File: src/rtl/rv_pipe_pkg.sv
// Shared pipeline definitions: operand-mux select codes and the per-stage
// destination-register record carried through EX, MEM and WB.
package rv_pipe_pkg;

    localparam int RV_REG_AW = 5;

    localparam logic [1:0] FWD_RF   = 2'b00;
    localparam logic [1:0] FWD_MEM  = 2'b01;
    localparam logic [1:0] FWD_WB   = 2'b10;
    localparam logic [1:0] FWD_LINK = 2'b11;

    typedef struct packed {
        logic                 valid;
        logic [RV_REG_AW-1:0] rd;
        logic                 reg_write;
        logic                 is_load;
        logic                 is_link;
    } stage_rec_t;

    // A record "writes r" only for a live, non-x0 destination.
    function automatic logic rec_writes(input stage_rec_t rec, input logic [RV_REG_AW-1:0] r);
        return rec.valid && rec.reg_write && (rec.rd == r) && (r != '0);
    endfunction

endpackage

File: src/rtl/fwd_sel_calc.sv
// Operand-select calculation for one source operand, from the instruction
// currently in EX (lands in MEM next cycle) and the one in MEM (lands in WB).
module fwd_sel_calc
    import rv_pipe_pkg::*;
#(
    parameter int REG_AW = 5
) (
    input  logic [REG_AW-1:0] rs,
    input  logic              rs_used,
    input  stage_rec_t        ex_rec,
    input  stage_rec_t        mem_rec,
    output logic [1:0]        sel
);

    logic ex_hit;
    logic mem_hit;
    logic unused_mem_bits;

    assign ex_hit          = rs_used && rec_writes(ex_rec, rs);
    assign mem_hit         = rs_used && rec_writes(mem_rec, rs);
    assign unused_mem_bits = mem_rec.is_load ^ mem_rec.is_link;

    // The younger producer (EX) always wins; a load in EX cannot supply data
    // yet, so it falls through to MEM and the stall logic covers the gap.
    always_comb begin
        // NOTE: default first so every path assigns sel and no latch is inferred.
        sel = FWD_RF;
        if (ex_hit && ex_rec.is_link) begin
            sel = FWD_LINK;
        end else if (ex_hit && !ex_rec.is_load) begin
            sel = FWD_MEM;
        end else if (mem_hit) begin
            sel = FWD_WB;
        end
    end

endmodule

File: src/rtl/fwd_hazard_unit.sv
// Forwarding and load-use hazard control for the EX operand muxes of the
// 5-stage RV32I pipeline; selects are registered alongside ID/EX.
module fwd_hazard_unit
    import rv_pipe_pkg::*;
#(
    parameter int REG_AW   = 5,
    parameter int NUM_REGS = 32
) (
    input  logic              clk,
    input  logic              rst_n,
    input  logic              id_valid,
    input  logic [REG_AW-1:0] id_rs1,
    input  logic [REG_AW-1:0] id_rs2,
    input  logic              id_rs1_used,
    input  logic              id_rs2_used,
    input  logic [REG_AW-1:0] id_rd,
    input  logic              id_reg_write,
    input  logic              id_is_load,
    input  logic              id_is_link,
    input  logic              flush_ex,
    input  logic              freeze,
    output logic [1:0]        fwd_a_sel,
    output logic [1:0]        fwd_b_sel,
    output logic              load_use_stall,
    output logic              rf_bypass_a,
    output logic              rf_bypass_b
);

    localparam logic [REG_AW:0] NUM_REGS_W = (REG_AW + 1)'(NUM_REGS);

    stage_rec_t ex_rec;
    stage_rec_t mem_rec;
    stage_rec_t wb_rec;
    stage_rec_t id_rec;

    logic       rs1_live;
    logic       rs2_live;
    logic [1:0] next_a_sel;
    logic [1:0] next_b_sel;
    logic       unused_wb_bits;

    // An operand only matters for a real instruction reading an existing register.
    assign rs1_live = id_valid && id_rs1_used && ({1'b0, id_rs1} < NUM_REGS_W);
    assign rs2_live = id_valid && id_rs2_used && ({1'b0, id_rs2} < NUM_REGS_W);

    assign id_rec = '{valid:     id_valid,
                      rd:        id_rd,
                      reg_write: id_reg_write,
                      is_load:   id_is_load,
                      is_link:   id_is_link};

    fwd_sel_calc #(.REG_AW(REG_AW)) u_sel_a (
        .rs      (id_rs1),
        .rs_used (rs1_live),
        .ex_rec  (ex_rec),
        .mem_rec (mem_rec),
        .sel     (next_a_sel)
    );

    fwd_sel_calc #(.REG_AW(REG_AW)) u_sel_b (
        .rs      (id_rs2),
        .rs_used (rs2_live),
        .ex_rec  (ex_rec),
        .mem_rec (mem_rec),
        .sel     (next_b_sel)
    );

    // A redirect kills the consumer in ID anyway, so flush suppresses the stall.
    assign load_use_stall = ex_rec.is_load && !flush_ex &&
                            ((rs1_live && rec_writes(ex_rec, id_rs1)) ||
                             (rs2_live && rec_writes(ex_rec, id_rs2)));

    assign rf_bypass_a    = rs1_live && rec_writes(wb_rec, id_rs1);
    assign rf_bypass_b    = rs2_live && rec_writes(wb_rec, id_rs2);
    assign unused_wb_bits = wb_rec.is_load ^ wb_rec.is_link;

    always_ff @(posedge clk or negedge rst_n) begin
        if (!rst_n) begin
            ex_rec    <= '0;
            mem_rec   <= '0;
            wb_rec    <= '0;
            fwd_a_sel <= FWD_RF;
            fwd_b_sel <= FWD_RF;
        end else if (!freeze) begin
            // NOTE: non-blocking assignments let the records shift in one edge without ordering hazards.
            wb_rec  <= mem_rec;
            mem_rec <= ex_rec;
            if (flush_ex || load_use_stall) begin
                ex_rec    <= '0;
                fwd_a_sel <= FWD_RF;
                fwd_b_sel <= FWD_RF;
            end else begin
                ex_rec    <= id_rec;
                fwd_a_sel <= next_a_sel;
                fwd_b_sel <= next_b_sel;
            end
        end
    end

endmodule

File: config.mk
export PLATFORM = ihp-sg13g2
export DESIGN_NAME = fwd_hazard_unit
export DESIGN_NICKNAME = d
export VERILOG_FILES = /design/src/rtl/rv_pipe_pkg.sv /design/src/rtl/fwd_sel_calc.sv /design/src/rtl/fwd_hazard_unit.sv
export SDC_FILE = /design/constraint.sdc
export NUM_CORES = 1
export LEC_CHECK = 0
export BUFFER_PORTS_ARGS = -buffer_cell sg13g2_buf_2
export CAP_MARGIN = 5
export CORE_ASPECT_RATIO = 0.8
export CORE_MARGIN = 22
export CORE_UTILIZATION = 25
export DETAILED_ROUTE_END_ITERATION = 7
export GPL_ROUTABILITY_DRIVEN = 0
export SETUP_SLACK_MARGIN = 0.3
export SLEW_MARGIN = 20
export SYNTH_ARGS = -nofsm -noshare
export SYNTH_HDL_FRONTEND = slang
export SYNTH_SLANG_ARGS = --single-unit
export TNS_END_PERCENT = 5
File: constraint.sdc
create_clock -name clk -period 1.2 [get_ports clk]
set_clock_uncertainty 0.2 [all_clocks]
set_input_delay 0.18 -clock clk [delete_from_list [all_inputs] [get_ports clk]]
set_output_delay 0.18 -clock clk [all_outputs]
set_load 0.1 [all_outputs]
## Word-level counts from Yosys, hierarchy flattened

Index checks and enable logic that the tools add are counted.
W data, S select, Z words.

| storage, ports and cells | value |
|---|---|
| word-level logic and storage cells | 63 |
| register bits after elaboration | 27 |
| output and inout bits | 7 |

| cells by class | value |
|---|---|
| equality and inequality tests | 6 |
| mux-type cells | 9 |
| reduce and logical (&&, ||, !) cells | 35 |

Operators with widths:

| kind | count |
|---|---|
| $eq A5 B5 Y1 | 6 |
| $logic_and A1 B1 Y1 | 29 |
| $mux W2 | 8 |
| $reduce_bool A5 Y1 | 2 |
| $mux W9 | 1 |
| $logic_not A1 Y1 | 2 |
| $logic_or A1 B1 Y1 | 2 |

## Logic depth before layout (Yosys ltp)

Gate-level depths: netlist (run 1).

| logic depth | value |
|---|---|
| depth after elaboration | 8 |
| gate-level depth with buffers | 6 |
| gate-level depth less buffers | 5 |

## Hierarchy

Synthesis (run 1) repeated with hierarchy kept, for this count alone.

| unflattened totals | value |
|---|---|
| cells, all modules | 199 |
| area total of the unflattened synthesis | 3485.4 sq um |

By module, submodules not included:

| module | seq. area each (sq um) | cells each | area each (sq um) | instances |
|---|---|---|---|---|
| fwd_hazard_unit | 1420.7 | 147 | 2879.4 | 1 |
| fwd_sel_calc | 0.0 | 26 | 303.0 | 2 |

## Worst setup path before layout (run 1)

Ideal clock, no wire load.

| timing | value |
|---|---|
| path kind | register to output |
| start | register wb_rec[7] in the netlist's numbering |
| end | output rf_bypass_a |
| cell stages (with the launch flop) | 4 |
| data arrival time | 1688 ps |
| path slack | -868 ps |
| cells stage by stage | dfrbpq_1 xnor2_1 nand4_1 nor4_1 |

| on the way | value |
|---|---|
| cells in the longest elaborated chain, start to end | 4 |

RTL lines:

| element | RTL line | RTL |
|---|---|---|
| start, declared | fwd_hazard_unit.sv:33 | `stage_rec_t wb_rec;` |
| start signal, assigned | fwd_hazard_unit.sv:86 | `wb_rec <= mem_rec;` |
| $eq A5 B5 Y1 | rv_pipe_pkg.sv:22 | `return rec.valid && rec.reg_write && (rec.rd == r) && (r != '0);` |
| $logic_and A1 B1 Y1 (2 in series) | rv_pipe_pkg.sv:22 |  |
| $logic_and A1 B1 Y1 | fwd_hazard_unit.sv:73 | `assign rf_bypass_a = rs1_live && rec_writes(wb_rec, id_rs1);` |
| end, declared | fwd_hazard_unit.sv:25 | `output logic rf_bypass_a,` |

No other way between the ends.

## Worst setup path in the final report (run 1)

| timing | value |
|---|---|
| start | register ex_rec[3] (netlist name) |
| end | output load_use_stall |

| on the way | value |
|---|---|
| cells in the longest elaborated chain, start to end | 6 |

RTL lines:

| element | RTL line | RTL |
|---|---|---|
| $eq A5 B5 Y1 | rv_pipe_pkg.sv:22 |  |
| $logic_and A1 B1 Y1 (2 in series) | rv_pipe_pkg.sv:22 |  |
| $logic_and A1 B1 Y1 (on tied branches) | fwd_hazard_unit.sv:70, fwd_hazard_unit.sv:71 |  |
| $logic_or A1 B1 Y1 (*) | fwd_hazard_unit.sv:70 | `((rs1_live && rec_writes(ex_rec, id_rs1)) \|\|` |
| $logic_and A1 B1 Y1 (*) | fwd_hazard_unit.sv:69 | `assign load_use_stall = ex_rec.is_load && !flush_ex &&` |
| end, declared | fwd_hazard_unit.sv:24 | `output logic load_use_stall,` |

Mark *: on every way between the ends. The rest lies on a longest branch, timed or not.

==> metrics, run 1 <==
outcome complete, but fails checks; violations in the final reports negative setup slack; die height around 140 µm; H-tree depth 2; pins over their fanout limit 0; final std cells w/o fill 254; Hold/Removal Path Class in2async; Synth Warn # 1; sequential element share of the synthesized area 0.474; pwr dens 512 mW/mm²; Metal3 Wirelength 2.84 mm; clock-pin slew on the worst setup and hold paths 0.05 ns; I/O Buffers 31; VDD IR max roughly 6.6 mV; # DRC 0; Mapped Nets 180; Metal2 Use GR 0.0919; Clock Latency Late Sink 0.20 ns; initial antenna violation count 0; Fin Setup TNS -1.92 ns; Critical Path Start Type register; core area 0.0107 mm²; Clock Path Buffers 2; vias in the first global route ~1.6k; most frequent cells in the layout buf_1, buf_2, nand2_1, xnor2_1, dfrbpq_1; Rel. slew slack 0.920; synthesized instance count 155; Netlist Area Pre-Place 0.00279 mm²; Metal3 GRT Util 0.0688; Post-Syn Area per Cell roughly 18 µm²; Critical Path End Type output pin; Setup Crit Path Kind reg2out; GRT Util Overall 0.0401; # Taps 0; largest net degree at the start of global routing 9; slew at the pin closest to its max-slew limit 0.201 ns; Hold Vio Cnt, Final 0; clk sinks 27; via count 1371; crit path max fanout 2; Tcrit/Tclk final 1.34; row cnt 24; vias per inst 5.40; FMAX 0.623 GHz; Cell variety after synth 22; Inst Count DP 237; most used routing layer Metal2; iteration-0 DRC count of the detailed router between 70 and 80; cell chain of the critical path xor2_1, or4_1, nor4_2, a21oi_2, nor3_2, buf_16; Setup Fix Bufs, Post-CTS 0; Routed WL roughly 6.3 mm; Final Hold Slack 0.0301 ns; Metal2 wire length ~3.3 mm; Clock Tree Root buf_4; Critical Path AT about 1.2 ns; Die Area 0.0225 mm²; ANT nets after route 0; Layout area overhead 44.9%; # Max-Cap Violations 0; Metal4 wire len 127 µm; fraction of layout cells with a size suffix above 1 0.283; first-pass GRT wire length 9.99 mm; RSZ-0062 raised after global routing true; worst path required time 0.82 ns; # setup viols final 15; max incr delay on CP about 0.24 ns; Metal4 Use GR 0.00241; Pleak 438 nW; delay-heaviest family, CP simple AND/OR/NAND/NOR gates; Die W 162 µm; Ports 32; Ant. Diodes 0; initial core utilization 0.262; Buf/Inv on CP 1; post-layout util 0.379; post-synthesis register bit count 27; crit path time final 1.60 ns; most common cell after layout, fill and taps aside buf_1; CTS tree done; drt pass-1 iters 4; Slew Limit Fails 0; Setup WS post-layout -0.405 ns; DP Wirelength 5.19 mm; detailed-route wire length per cell around 25 µm; grt ovf 0; nets 278; slowest CP cell or4_1; Num CTS Buffers 5
## path summary, 6_finish.rpt
path	slack [ns]	cells past startpoint	end	start
worst min register to register	0.12	1	wb_rec[2]$_DFFE_PN0N_	wb_rec[2]$_DFFE_PN0N_
max in group asynchronous	0.56	2	ex_rec[3]$_DFFE_PN0N_	rst_n
worst min-delay path	0.03	1	ex_rec[2]$_DFFE_PN0N_	rst_n
min in group clk	0.04	3	fwd_b_sel[0]$_DFFE_PN0N_	flush_ex
worst max register to register	-0.10	8	ex_rec[8]$_DFFE_PN0N_	ex_rec[3]$_DFFE_PN0N_
worst max-delay path	-0.40	6	load_use_stall	ex_rec[3]$_DFFE_PN0N_
## Yosys cell counts (all sizes together)
library cell   n  area share
a21o           3       0.014
a21oi          2      0.0065
a221oi         1      0.0052
a22oi          3       0.012
and2           5       0.016
buf            4       0.013
dfrbpq        27        0.47
inv           13       0.025
mux2          14       0.091
nand2         17       0.044
nand3          4       0.013
nand4          6       0.023
nor2           2      0.0052
nor3           2      0.0065
nor4           9       0.051
o21ai         11       0.036
or2            1      0.0033
or4            1      0.0052
xnor2         16       0.083
xor2          14       0.073
## logic make-up (layout without fill, tap and decap cells)
group,Yosys count,after routing,synth area share
buffers and inverters,17,116,0.0384
multiplexers,14,14,0.0910
flip-flops,27,27,0.474
AND/OR/NAND/NOR,47,47,0.168
XOR/XNOR,30,30,0.156
AO/OA/AOI/OAI,20,20,0.0728
## layer usage
| layer | vias up | share of wire |
|---|---|---|
| Metal1 | 751 | - |
| Metal2 | 600 | 0.53 |
| Metal3 | 20 | 0.45 |
| Metal4 | 0 | 0.020 |
| Metal5 | - | 0 |
## report_power, final
group          switching, W  internal, W
combinational      0.000140     0.000182
clock              0.000204     0.000176
sequential        0.0000497      0.00132
total              0.000393      0.00168
## through the flow
step / setup slack, ns / total power [W] / instance area (µm²)
after detailed placement: -0.300 / 0.00168 / 3650
after global placement: -0.268 / 0.00167 / 3650
after floorplan: -0.379 / 0.00153 / 2830
after global routing: -0.483 / 0.00215 / 4040
final: -0.405 / 0.00207 / 4040
after CTS: -0.408 / 0.00208 / 4020
## sequential cells by signal, indices dropped and copies added (netlist names)
name / cells
fwd_a_sel: 2
mem_rec: 7
wb_rec: 7
ex_rec: 9
fwd_b_sel: 2
## area by class of cell
type / count / area [µm²]
fill: 695 / 6620
clock buffer: 7 / 87.1
multi-input combinational: 111 / 1410
sequential: 27 / 1340
inverter: 13 / 70.8
clock inverter: 1 / 5.44
timing repair buffer: 95 / 1130
## repair_timing
item,in CTS,in global routing
setup endpoints to repair,20,20
resized for setup,24,3
hold endpoints to repair,9,0
pin swaps,12,1
hold buffers,9,0
Note: power is estimated with default switching activity, not from simulation.
==> inputs of run 2 (changes only) <==
Settings changed: SLEW_MARGIN 20 to not set, SYNTH_HIERARCHICAL set to 1.
==> metrics, run 2 <==
Critical Path End Type output pin; share of power burned in registers 0.635; slew at the pin closest to its max-slew limit 0.213 ns; Synth Warn # 5; total power approximately 0.0023 W; DP Wirelength 6.01 mm; Slew Limit Fails 0; delay-heaviest family, CP compound AO/OA/AOI/OAI gates; Die Area 0.0256 mm²; via count ~1.6k; Clock Latency Late Sink 0.21 ns; clock-pin slew on the worst setup and hold paths roughly 0.050 ns; R2R Setup Slk -0.27 ns; Num CTS Buffers 5; worst path required time 0.82 ns; Hold Vio Cnt, Final 0; pwr dens 515 mW/mm²; fill count 870; Critical Path AT around 1.2 ns; initial antenna violation count 0; iteration-0 DRC count of the detailed router between 90 and 100; stages on the worst setup path 6; Post-Syn Area per Cell between 15 and 20 µm²; slowest CP cell dfrbpq_2; Hold/Removal Path Class in2async; initial core utilization 0.254; Die W 173 µm; # Max-Cap Violations 0; largest registers ex_rec (9), mem_rec (7), wb_rec (7); VDD IR max 4.35 mV; clock power share 0.167; Tcrit/Tclk final 1.32; largest net degree at the start of global routing 9; H-tree depth 2; Internal Dissipation approximately 0.0018 W; Ant. Diodes 0; crit path max fanout 4; first-pass GRT wire length 11.7 mm; Final Hold Slack 0.0252 ns; die height 148 µm; largest reg by FF count ex_rec; outcome complete, but fails checks; FMAX between 0.6 and 0.7 GHz; clk sinks 27; GRT Util Overall 0.0406; reg2reg end fwd_b_sel[1]$_DFFE_PN0N_; CTS tree done; cell chain of the critical path buf_2, xor2_1, a221oi_1, a22oi_1, nor3_2, buf_16; Clock Path Buffers 2; vias in the first global route 1781; R2R cell count 8; grt ovf 0; P_sw ~0.00049 W; pins over their fanout limit 0; fraction of layout cells with a size suffix above 1 0.201; # DRC 0; Setup Crit Path Kind reg2out; Setup WS post-layout -0.384 ns; synthesized instance count 195; Buf/Inv on CP 2; Layout area overhead 33.0%; Clock Tree Root buf_4; row cnt 27; # setup viols final 16; Largest register FFs 9; Routed WL about 7.3 mm; detailed-route wire length per cell 24.6 µm; violations in the final reports negative setup slack; Pleak 570 nW; Ports 32; FF-to-FF Start ex_rec[4]$_DFFE_PN0N_; drt pass-1 iters 4; Critical Path Start Type register; CTS Hold Bufs 0; I/O Buffers 31; most common cell after layout, fill and taps aside buf_1; switch share 0.215; RSZ-0062 raised after global routing true; Rel. slew slack 0.915; area of the multi-input gates 0.00194 mm²; storage element area ~0.0013 mm²; # Taps 0; core area 0.0132 mm²; ANT nets after route 0; crit path time final 1.58 ns; Comb power frac 0.198; nets 322; most frequent cells in the layout buf_1, and2_1, buf_2, a21o_1, xor2_1; vias per inst 5.49; Mapped Nets 220; Netlist Area Pre-Place 0.00335 mm²; max incr delay on CP roughly 0.21 ns
-- run 2: layout make-up --
| class | instances | share of cell area |
|---|---|---|
| Inverter | 10 | 0.0122 |
| Clock buffer | 7 | 0.0195 |
| Multi-Input combinational cell | 152 | 0.435 |
| Sequential cell | 27 | 0.300 |
| Timing Repair Buffer | 101 | 0.232 |
| Clock inverter | 1 | 0.00122 |
-- run 2: timing repair --
| item | 4_1_cts | 5_1_grt |
|---|---|---|
| gates resized for setup | 12 | 5 |
| setup endpoints to repair | 20 | 25 |
| pin swaps | 4 | 2 |
| setup buffers | 4 | 0 |
-- run 2: routing by layer --
metal / up-vias / routed length (µm) / track usage
Metal3: 12 / 3310 / 0.0646
Metal1: 910 / - / -
Metal5: - / 0 / 0
Metal2: 714 / 3990 / 0.103
Metal4: 0 / 25 / 0
-- run 2: how the worst max path moves through the flow --
stage | start | endpoint | slack (ns)
CTS | ex_rec[4]$_DFFE_PN0N_ | load_use_stall | -0.40
detailed placement | id_rs2[3] | fwd_b_sel[1]$_DFFE_PN0N_ | -0.30
global route | ex_rec[4]$_DFFE_PN0N_ | load_use_stall | -0.50
global placement | id_rs2[4] | load_use_stall | -0.30
floorplan | ex_rec[4]$_DFFE_PN0N_ | load_use_stall | -0.41
finish | ex_rec[4]$_DFFE_PN0N_ | load_use_stall | -0.38
-- run 2: through the flow --
stage | instances | area, µm² | setup slack (ns) | setup TNS, ns | utilization
global route | 298 | 4460 | -0.503 | -4.12 | 0.338
detailed placement | 286 | 4220 | -0.303 | -3.97 | 0.320
global placement | 286 | 4220 | -0.299 | -3.76 | 0.320
finish | 298 | 4460 | -0.384 | -2.70 | 0.338
floorplan | 195 | 3390 | -0.409 | -1.13 | -
CTS | 298 | 4430 | -0.401 | -2.99 | 0.336
-- run 2: power by group through the flow --
stage               clock [W]  combinational, W  sequential [W]
floorplan                   0          0.000262         0.00145
global placement            0          0.000429         0.00148
detailed placement          0          0.000438         0.00148
CTS                  0.000397          0.000452         0.00146
global route         0.000426          0.000500         0.00147
finish               0.000384          0.000456         0.00146
-- run 2: worst reg2reg max path, delay by kind of cell (launching register included) --
family	cells	stage delay, ns
AND/OR/NAND/NOR	3	0.45
buffers and inverters	1	0.09
XOR/XNOR	1	0.11
AO/OA/AOI/OAI	3	0.28
flip-flops	1	0.21
==> inputs of run 3 (changes only) <==
--- a/config.mk
+++ b/config.mk
@@ -10,3 +10,2 @@
 export CORE_ASPECT_RATIO = 0.8
-export CORE_MARGIN = 22
 export CORE_UTILIZATION = 25
@@ -17,3 +16,2 @@
 export SYNTH_HDL_FRONTEND = slang
-export SYNTH_HIERARCHICAL = 1
 export SYNTH_SLANG_ARGS = --single-unit
==> constraint.sdc (replaced) <==
create_clock -name clk -period 1.2 [get_ports clk]
set_clock_uncertainty 0.2 [all_clocks]
set_input_delay 0.36 -clock clk [delete_from_list [all_inputs] [get_ports clk]]
set_output_delay 0.36 -clock clk [all_outputs]
set_load 0.1 [all_outputs]
==> metrics, run 3 (synthesis gave the netlist of run 1 again) <==
Ant. Diodes 0; drt pass-1 iters 4; Critical Path AT between 1 and 1.5 ns; grt ovf 0; # Taps 0; # DRC 0; Die W 153 µm; Clock Latency Late Sink 0.19 ns; clock-pin slew on the worst setup and hold paths 0.05 ns; Clock Path Buffers 2; reg2reg end ex_rec[2]$_DFFE_PN0N_; via count between 1k and 1.5k; FMAX 0.553 GHz; Setup WS post-layout -0.610 ns; crit path time final 1.81 ns; GRT Util Overall 0.0440; Slew Limit Fails 0; clk sinks 27; R2R cell count 8; hold path start fwd_a_sel[1]$_DFFE_PN0N_; DP Wirelength 5.15 mm; Ports 32; Largest register FFs 9; design area 0.00412 mm²; CTS tree done; die height 129 µm; slew at the pin closest to its max-slew limit 0.177 ns; Die Area slightly below 0.02 mm²; H-tree depth 2; vias per inst 5.30; Rel. slew slack 0.929; pwr dens between 400 and 500 mW/mm²; core area 0.0107 mm²; Setup Fix Bufs, Post-CTS 0; vias in the first global route around 1.5k; VDD IR max around 5.7 mV; worst path required time ~0.64 ns; crit path max fanout 2; nets about 280; Hold/Removal Path Class reg2reg; Tcrit/Tclk final 1.51; fraction of layout cells with a size suffix above 1 0.287; R2R Setup Slk -0.18 ns; Clock Tree Root buf_4; Crit. Startpoint id_rs2[4]; largest registers ex_rec (9), mem_rec (7), wb_rec (7); RSZ-0062 raised after global routing true; Critical Path End Type output pin; I/O Buffers 31; Layout area overhead 47.5%; Routed WL 6.05 mm; setup slack at placement -0.652 ns; violations in the final reports negative setup slack; initial antenna violation count 0; Hold Vio Cnt, Final 0; most frequent cells in the layout buf_1, buf_2, dfrbpq_1, nand2_1, xnor2_1; detailed-route wire length per cell 24.1 µm; row cnt 24; initial core utilization 0.262; most common cell after layout, fill and taps aside buf_1; outcome complete, but fails checks; largest net degree at the start of global routing 9; FF-to-FF Start ex_rec[7]$_DFFE_PN0N_; total power about 0.002 W; # setup viols final 15; Pleak 441 nW; # Max-Cap Violations 0; first-pass GRT wire length 9.60 mm; Critical Path Start Type input pin; ANT nets after route 0; Num CTS Buffers 5; Setup Crit Path Kind in2out; largest reg by FF count ex_rec; Placed Area around 0.0037 mm²; pins over their fanout limit 0; iteration-0 DRC count of the detailed router 65; fill count 669; Critical Path Sink load_use_stall
==> run 3: critical path, stage by stage <==
cell and delay, ns:
buf_16 0.06, xor2_1 0.10, or4_1 0.24, nor4_2 0.15
a21oi_2 0.06, nor3_2 0.14, buf_16 0.13
==> run 3: worst min-delay path by stage <==
stage / end / slack (ns) / depth (start not counted)
global placement: fwd_a_sel[1]$_DFFE_PN0N_ / 0.09 / 2
detailed placement: fwd_a_sel[1]$_DFFE_PN0N_ / 0.09 / 2
global route: ex_rec[4]$_DFFE_PN0N_ / 0.13 / 3
CTS: fwd_a_sel[1]$_DFFE_PN0N_ / 0.13 / 2
finish: fwd_a_sel[1]$_DFFE_PN0N_ / 0.13 / 2
floorplan: ex_rec[0]$_DFFE_PN0N_ / 0.07 / 2
==> run 3: cell type report <==
type	count	area, µm²	area share
multi-input combinational	111	1410	0.343
timing repair buffer	94	1220	0.296
sequential	27	1340	0.325
clock buffer	5	72.6	0.0176
inverter	13	70.8	0.0172
clock inverter	1	5.44	0.00132
==> run 3: timing repair <==
action,in CTS,in global routing
resized for setup,31,12
pin swaps,8,7
hold endpoints to repair,0,0
hold buffers,0,0
setup endpoints to repair,31,30
==> run 3: stage by stage <==
| stage | hold slack (ns) | TNS (ns) | util | instances |
|---|---|---|---|---|
| after CTS | 0.125 | -4.31 | 0.376 | 251 |
| final | 0.128 | -4.08 | 0.386 | 251 |
| after detailed placement | 0.0856 | -7.33 | 0.344 | 245 |
| after global routing | 0.133 | -5.12 | 0.386 | 251 |
| after global placement | 0.0856 | -7.40 | 0.344 | 245 |
| after floorplan | 0.0725 | -3.89 | - | 155 |
==> run 3: power by group <==
part | internal (W) | switching, W | total [W]
combinational | 0.000195 | 0.000143 | 0.000339
sequential | 0.00132 | 0.0000482 | 0.00137
clock | 0.000156 | 0.000176 | 0.000332
total | 0.00167 | 0.000367 | 0.00204
==> run 3: metal layers <==
layer,GRT usage,wire [µm]
Metal4,0,86
Metal3,0.0756,2780
Metal5,0,0
Metal2,0.104,3180
